`src/rtl/cache_pkg.sv`:
```
// Shared types for the cache line-fill slice: fill FSM encoding and line-memory access-size codes.
package cache_pkg;

   typedef enum logic [1:0] {
      ST_IDLE = 2'd0,
      ST_REQ  = 2'd1,
      ST_FILL = 2'd2,
      ST_DONE = 2'd3
   } fill_state_t;

   localparam logic [1:0] WL_BYTE = 2'b00;
   localparam logic [1:0] WL_HALF = 2'b01;
   localparam logic [1:0] WL_WORD = 2'b10;

endpackage

```
`src/rtl/cache_wrapcnt.sv`:
```
// Wrapping beat-index counter: loads a start index, increments per beat and flags the final beat of a line.
module cache_wrapcnt #(
   parameter int unsigned CW = 5
) (
   input  logic          clk,
   input  logic          reset,
   input  logic          load,
   input  logic [CW-1:0] start,
   input  logic          inc,
   output logic [CW-1:0] idx,
   output logic          last_c
);

   logic [CW-1:0] start_q;

   always_ff @(posedge clk) begin
      if (reset) begin
         idx     <= '0;
         start_q <= '0;
      end else if (load) begin
         idx     <= start;
         start_q <= start;
      end else if (inc) begin
         idx <= idx + CW'(1);
      end
   end

   // Final beat is the one just before the index wraps back to where it started.
   assign last_c = ((idx + CW'(1)) == start_q);

endmodule

```
`src/rtl/cache_linefill.sv`:
```
// Cache line-fill engine: issues one burst read per miss and streams the beats into the line memory.
// Optional build macro CACHE_CRITICAL_WORD_FIRST_EN starts the burst at the requested word and wraps.
module cache_linefill
   import cache_pkg::*;
#(
   parameter int unsigned ADDRBITS    = 32,
   parameter int unsigned DATABITS    = 32,
   parameter int unsigned LSBBITS     = 7,
   parameter int unsigned WORDLENBITS = 2
) (
   input  logic                   clk,
   input  logic                   reset,
   input  logic                   fill_req,
   input  logic [ADDRBITS-1:0]    fill_addr,
   output logic                   fill_busy,
   output logic                   fill_done,
   output logic                   crit_valid,
   output logic [DATABITS-1:0]    crit_data,
   output logic                   mem_rd,
   output logic [ADDRBITS-1:0]    mem_addr,
   input  logic                   mem_ack,
   input  logic                   mem_valid,
   input  logic [DATABITS-1:0]    mem_in,
   output logic [LSBBITS-1:0]     line_mem_wraddr,
   output logic                   line_mem_we,
   output logic [DATABITS-1:0]    line_mem_in,
   output logic [WORDLENBITS-1:0] line_mem_in_wordlen
);

   localparam int unsigned CW = LSBBITS - 2;

   fill_state_t   state, state_next;
   logic [CW-1:0] req_idx_c, start_idx_c, crit_idx, beat_idx;
   logic          accept_c, beat_c, last_c, last_wr;
   logic          unused_c;

   assign req_idx_c = fill_addr[LSBBITS-1:2];
   assign unused_c  = ^fill_addr[1:0];

`ifdef CACHE_CRITICAL_WORD_FIRST_EN
   assign start_idx_c = req_idx_c;
`else
   assign start_idx_c = '0;
`endif

   assign line_mem_in_wordlen = WORDLENBITS'(WL_WORD);

   cache_wrapcnt #(.CW(CW)) u_wrapcnt (
      .clk    (clk),
      .reset  (reset),
      .load   (accept_c),
      .start  (start_idx_c),
      .inc    (beat_c),
      .idx    (beat_idx),
      .last_c (last_c)
   );

   always_ff @(posedge clk) begin
      if (reset) state <= ST_IDLE;
      else       state <= state_next;
   end

   // Next state; beats are accepted only in FILL and only until the last one has been taken.
   always_comb begin
      state_next = state;
      accept_c   = 1'b0;
      beat_c     = 1'b0;
      case (state)
         ST_IDLE: begin
            if (fill_req) begin
               accept_c   = 1'b1;
               state_next = ST_REQ;
            end
         end
         ST_REQ: begin
            if (mem_rd && mem_ack) state_next = ST_FILL;
         end
         ST_FILL: begin
            beat_c = mem_valid && !last_wr;
            if (last_wr) state_next = ST_DONE;
         end
         ST_DONE: state_next = ST_IDLE;
         default: state_next = ST_IDLE;
      endcase
   end

   // Registered outputs track the next state so they line up with the state they describe.
   always_ff @(posedge clk) begin
      if (reset) begin
         fill_busy       <= 1'b0;
         fill_done       <= 1'b0;
         mem_rd          <= 1'b0;
         mem_addr        <= '0;
         crit_idx        <= '0;
         crit_valid      <= 1'b0;
         crit_data       <= '0;
         line_mem_we     <= 1'b0;
         line_mem_wraddr <= '0;
         line_mem_in     <= '0;
         last_wr         <= 1'b0;
      end else begin
         fill_busy   <= (state_next != ST_IDLE);
         fill_done   <= (state_next == ST_DONE);
         mem_rd      <= (state_next == ST_REQ);
         line_mem_we <= beat_c;
         crit_valid  <= beat_c && (beat_idx == crit_idx);
         last_wr     <= (state_next == ST_FILL) && (last_wr || (beat_c && last_c));
         if (accept_c) begin
            crit_idx <= req_idx_c;
            mem_addr <= {fill_addr[ADDRBITS-1:LSBBITS], start_idx_c, 2'b00};
         end
         if (beat_c) begin
            line_mem_in     <= mem_in;
            line_mem_wraddr <= {beat_idx, 2'b00};
         end
         if (beat_c && (beat_idx == crit_idx)) crit_data <= mem_in;
      end
   end

endmodule

```
`config.mk`:
```
export PLATFORM = asap7
export DESIGN_NAME = cache_linefill
export DESIGN_NICKNAME = d
export VERILOG_FILES = /design/src/rtl/cache_pkg.sv /design/src/rtl/cache_wrapcnt.sv /design/src/rtl/cache_linefill.sv
export SDC_FILE = /design/constraint.sdc
export NUM_CORES = 1
export LEC_CHECK = 0
export BUFFER_PORTS_ARGS = -buffer_cell BUFx4_ASAP7_75t_R
export CORE_MARGIN = 1
export CORE_UTILIZATION = 52
export CORNER = BC
export CTS_CLUSTER_SIZE = 24
export DETAILED_ROUTE_END_ITERATION = 10
export PLACE_DENSITY = 0.82
export SLEW_MARGIN = 20
export SYNTH_ARGS = -nofsm -noshare
export SYNTH_HDL_FRONTEND = slang
export SYNTH_SLANG_ARGS = --single-unit
```
`constraint.sdc`:
```
# times in ps, capacitances in fF
create_clock -name clk -period 228 [get_ports clk]
set_clock_uncertainty 10 [all_clocks]
set_input_delay 22.8 -clock clk [delete_from_list [all_inputs] [get_ports clk]]
set_output_delay 22.8 -clock clk [all_outputs]
set_load 0.5 [all_outputs]
```
# ---- After elaboration in Yosys (flattened, before gate mapping)
# Cells that the tools add are included.
dict set report word_totals {
  ff_bits 112
  latch_bits 0
  ram_bits 0
  mem_bits_ro 0
  in_bits 69
  out_inout_bits 110
  wordCells 39
  mem_count 0
}
dict set report classes {
  add_sub_neg 1
  n_mul 0
  div 0
  order_cmp 0
  eq_ne 7
  shifts 0
  muxes 7
  bitwise_logic 0
  reduce_logical 11
}
# operator n
set ops {}
lappend ops {{$eq A2 B2 Y1 const B} 4}
lappend ops {{$pmux W2 S4} 1}
lappend ops {{$mux W2} 3}
lappend ops {{$add A5 B1 Y5 const B} 1}
lappend ops {{$eq A5 B5 Y1} 1}
lappend ops {{$logic_and A1 B1 Y1} 5}
lappend ops {{$logic_not A5 Y1} 1}
lappend ops {{$eq A2 B1 Y1 const B} 2}
lappend ops {{$mux W1} 3}
lappend ops {{$logic_not A2 Y1} 1}
lappend ops {{$reduce_bool A2 Y1} 1}
lappend ops {{$reduce_or A2 Y1} 1}
lappend ops {{$logic_not A1 Y1} 1}
lappend ops {{$logic_or A1 B1 Y1} 1}

# ---- Logic depth before layout (Yosys ltp)
dict set report logic_depth {
  word_depth 6
  depth_mapped 7
  depth_no_buf 4
}

# ---- Modules after synthesis
# Synthesis repeated with hierarchy kept, for this count alone.
dict set report hier_totals {
  hier_cells 568
  area_unflattened_um2 73.060
}
# mod n_inst cells_per_inst area_per_inst_um2 seq_area_each_um2
set modules_own_cells {}
lappend modules_own_cells {cache_linefill 1 496 64.006 31.201}
lappend modules_own_cells {cache_wrapcnt 1 72 9.054 2.916}

# ---- Worst setup path after synthesis
# OpenSTA, ideal clock, no wires.
dict set report synth_path {
  path_type {flip-flop to flip-flop}
  start {reg u_wrapcnt.idx[3]}
  end {reg crit_data[0]}
  setup_time_ps 12.4
  arrival_ps 156.6
  required_time_ps 205.6
  path_slack_ps 49.0
  stages_incl_launch_ff 6
  n_path_buf 1
  synth_period_minus_slack_ps 179.0
  cell_sequence {DFFHQNx1 XNOR2x2 AND3x2 BUFx3 AND4x1 AOI211x1}
}
dict set report synth_via {
  elab_chain_len 2
}
# item line
set synth_rtl {}
lappend synth_rtl {{from (decl)} cache_wrapcnt.sv:10} ;# output logic [CW-1:0] idx,
lappend synth_rtl {{from (signal assigned)} cache_wrapcnt.sv:21} ;# idx <= start;
lappend synth_rtl {{from (signal assigned)} cache_wrapcnt.sv:24} ;# idx <= idx + CW'(1);
lappend synth_rtl {{$eq A5 B5 Y1} cache_linefill.sv:116} ;# if (beat_c && (beat_idx == crit_idx)) crit_data <= mem_in;
lappend synth_rtl {{$logic_and A1 B1 Y1} cache_linefill.sv:116}
lappend synth_rtl {{to (signal assigned)} cache_linefill.sv:116}
lappend synth_rtl {{to (decl)} cache_linefill.sv:18} ;# output logic [DATABITS-1:0] crit_data,
# No other way between the ends.
# A chain may end at the register's enable or synchronous reset.

# ---- Worst setup path in the final report
dict set report layout_path {
  start {reg u_wrapcnt.idx[4]}
  end {reg crit_data[23]}
}
# Same word-level chain as after synthesis.

==> load_flow_metrics.sql <==
INSERT INTO impl_metrics (metric_group, metric, value, unit) VALUES
('status', 'status', 'finished, final reports clean', ''),
('drt', 'm2_length', '552', 'microns'),
('placed_design', 'routabilityCongestion', '0.553', ''),
('clock_tree', 'clockRootBuffer', 'BUFx4', ''),
('drt', 'drt_first_pass_iters', '4', ''),
('grt', 'number_of_global_route_vias_before_repair', '5317', ''),
('floorplanning', 'design.core.area', '135', 'sq um'),
('pwr', 'internal', '0.00106', 'W'),
('grt', 'grt_first_pass_wirelength', '2.47', 'mm'),
('final_layout', 'filler_cell_count', '648', ''),
('placed_design', 'post-dp-hpwl', '1.07', 'mm'),
('job', 'max_cap_viol_count', '0', ''),
('grt', 'globalRoute.totalOverflow', '0', ''),
('synth', 'yosysUniqueCellTypes', '31', ''),
('drt', 'drt-wirelength-per-cell', '1.78', 'microns'),
('floorplanning', 'die_h', '13.7', 'microns'),
('synth', 'netlist_top_cells_area', 'DFFHQNx1 46%, OA211x2 11%, INVx1 8.4%, AOI211x1 8.4%, NAND2x1 8.4%', ''),
('pwr', 'clkPwrFrac', '26.6', '%'),
('clock_tree', 'cts_setup_buffers', '0', ''),
('sta', 'final.setup.tns', '0', 'ps'),
('drt', 'drc', '0', ''),
('final_layout', 'syn_to_final_growth', '33.0', '%'),
('drt', 'routed.top_layer', 'M5', ''),
('synth', 'number_of_synthesized_register_bits', '112', ''),
('synth', 'yosysWarningCount', '1', ''),
('critical_path', 'timing.critical_path.from_type', 'flop', ''),
('drt', 'drt-total-wl', '1.52', 'mm'),
('clock_tree', 'ctsResizeCount', '0', ''),
('critical_path', 'setup.worst_path.class', 'reg -> reg', ''),
('synth', 'synth_ff_type', 'DFFHQNx1', ''),
('critical_path', 'crit_path_max_fanout', '33', ''),
('sta', 'final_worst_path_period_need', '200', 'ps'),
('critical_path', 'cp-end-kind', 'flop', ''),
('floorplanning', 'initial_core_util', '52.5', '%'),
('synth', 'synth_seq_area_share', '45.9', '%'),
('placed_design', 'port_buffers', '165', ''),
('pwr', 'power_switching_share', '24.7', '%'),
('synth', 'synthesized_cell_area', '71.1', 'sq um'),
('grt', 'global_route.usage.total', '9.97', '%'),
('pwr', 'power.ir.vdd_worst', '5.91', 'mV'),
('sta', 'layout_worst_path_cycle_share', '87.8', '%'),
('sta', 'postLayoutSetupSlackWorst', '27.9', 'ps'),
('drt', 'routed_via_density', '6.25', ''),
('critical_path', 'critical_path_required', '263', 'ps'),
('drt', 'detailed_router_s_first_iteration_violation_count', '93', ''),
('drt', 'm4WireLength', '112', 'microns'),
('pwr', 'power_density', '14900', 'nW/um^2'),
('floorplanning', 'die_area', '188', 'sq um'),
('synth', 'yosys.cell_count.top_type', 'INVx1', ''),
('clock_tree', 'clk_pin_slew', '22', 'ps'),
('grt', 'pin_count_of_the_biggest_net_entering_global_routing', '36', ''),
('synth', 'post_synth_arst_share', '0', '%'),
('synth', 'yosys-top-cells-count', '137 x INVx1, 112 x DFFHQNx1, 68 x NAND2x1, 66 x OA211x2', ''),
('synth', 'synth_top_area_cell', 'DFFHQNx1', ''),
('sta', 'fmax', '5000', 'MHz'),
('clock_tree', 'cts_max_level', '3', ''),
('synth', 'post_synth_inst_count', '544', ''),
('floorplanning', 'die_width', '13.7', 'microns'),
('drt', 'route.vias.total', '5334', ''),
('min_path', 'hp-class', 'in -> reg', ''),
('sta', 'timing_max_transition_violations_final', '0', ''),
('floorplanning', 'num_rows', '43', ''),
('clock_tree', 'cts-buffers-inserted', '9', ''),
('final_layout', 'layout-drive-gt1-share', '46.4', '%'),
('drt', 'wl_m3', '762', 'microns'),
('sta', 'setup_viol_count_final', '0', ''),
('clock_tree', 'tritoncts', 'done', ''),
('clock_tree', 'clock_sinks', '112', ''),
('sta', 'setup_repair_after_global_routing_missed_its_margin', 'false', ''),
('clock_tree', 'cts_buffer_depth', '2', ''),
('sta', 'finalHoldViolations', '0', ''),
('floorplanning', 'ios', '179', ''),
('clock_tree', 'insertion_delay', '48', 'ps'),
('drt', 'postRouteAntennaNets', '0', ''),
('pwr', 'power.sequential.fraction', '55.8', '%'),
('sta', 'slew-limit-headroom', '69.4', '%'),
('sta', 'tightest_slew', '97.9', 'ps'),
('final_layout', 'antennaDiodeCount', '0', ''),
('synth', 'post_synth.cell_area_avg', '0.131', 'sq um'),
('pwr', 'leakagePower', '60.5', 'nW'),
('pwr', 'p_switching', '0.000349', 'W'),
('placed_design', 'place_worst_setup_slack', '25.9', 'ps'),
('final_layout', 'final_nets', '835', ''),
('synth', 'synth_top_area_share', '45.9', '%'),
('pwr', 'power.combinational.fraction', '17.7', '%'),
('critical_path', 'crit_arrival', '235', 'ps');
[cells in the final DEF (no fill, tap or decap), drive strengths merged, types with 5 or more instances in the layout]
master	count
AOI211	34
AND4	34
OA211	66
AND3	6
NAND2	68
TIELO	10
DFFHQN	112
XNOR2	5
BUF	266
INV	138
AND2	9
[cell type report]
| class | count | area (sq um) | share of cell area (%) |
|---|---|---|---|
| clock buffers | 13 | 1.46 | 1.54 |
| inverters | 138 | 6.07 | 6.41 |
| multi-input cells | 241 | 27.5 | 29.0 |
| flip-flops and latches | 112 | 32.7 | 34.5 |
| well taps | 86 | 2.51 | 2.65 |
| tie cells | 11 | 0.481 | 0.509 |
| repair buffers | 253 | 24.0 | 25.3 |
[state kept, by name, summed over array words and instances, names as in the netlist]
signal / count
mem_rd: 1
mem_addr: 25
crit_data: 32
line_mem_wraddr: 5
u_wrapcnt.idx: 5
line_mem_we: 1
line_mem_in: 32
fill_busy: 1
last_wr: 1
state: 2
crit_idx: 5
fill_done: 1
crit_valid: 1
[worst max-delay path, stage by stage (launching register included)]
cell	delay (ps)
DFFHQNx1	52
XNOR2x2	26
AND3x2	26
BUFx3	35
AND4x1	31
AOI211x1	10
[metal layers]
layer,vias up,GRT usage [%]
M7,-,0
M6,0,0
M3,298,20.6
M4,117,3.54
M1,2169,-
M5,0,4.65
M2,2750,19.9
[cell families after synthesis]
group | count (synthesis) | share of synthesized area [%]
other | 2 | 0.123
buffers and inverters | 189 | 15.4
and+or+nand+nor | 128 | 16.9
xor gates and xnor gates | 6 | 1.35
AOI/OAI and AO/OA | 107 | 20.3
DFF | 112 | 45.9
[metrics by stage]
stage | hold slack, ps | instances | power [W] | util [%] | instance area [sq um]
after global routing | 0.0404 | 854 | 0.00145 | 69.8 | 94.6
after detailed placement | 30.5 | 769 | 0.00104 | 64.9 | 87.9
after global placement | 30.4 | 769 | 0.00104 | 64.9 | 87.9
final | 2.13 | 854 | 0.00141 | 69.8 | 94.6
after CTS | 0.444 | 844 | 0.00141 | 69.3 | 93.9
after floorplan | 23.9 | 553 | 0.000955 | - | 71.5
[power groups by stage]
stage                     clock (W)  sequential, W  combinational, W
after global routing       0.000400       0.000788          0.000260
final                      0.000375       0.000787          0.000250
after floorplan                   0       0.000815          0.000140
after detailed placement          0       0.000817          0.000221
after global placement            0       0.000816          0.000219
after CTS                  0.000378       0.000787          0.000245
[repair_timing]
item / 4_1_cts / 5_1_grt
hold buffers: 62 / 10
endpoints found under the hold margin: 32 / 10
setup endpoints to repair: 0 / 0
[worst paths after layout]
kind,startpoint,to,slack (ps),cells after the start
worst max register to register,u_wrapcnt.idx[4]$_SDFFE_PP0P_,crit_data[23]$_SDFFE_PP0P_,28,5
worst max-delay path,u_wrapcnt.idx[4]$_SDFFE_PP0P_,crit_data[23]$_SDFFE_PP0P_,28,5
worst min-delay path,mem_in[18],line_mem_in[18]$_SDFFE_PP0P_,2,4
worst min register to register,crit_data[10]$_SDFFE_PP0P_,crit_data[10]$_SDFFE_PP0P_,31,1
No activity file was read; power rests on OpenSTA's default activity.
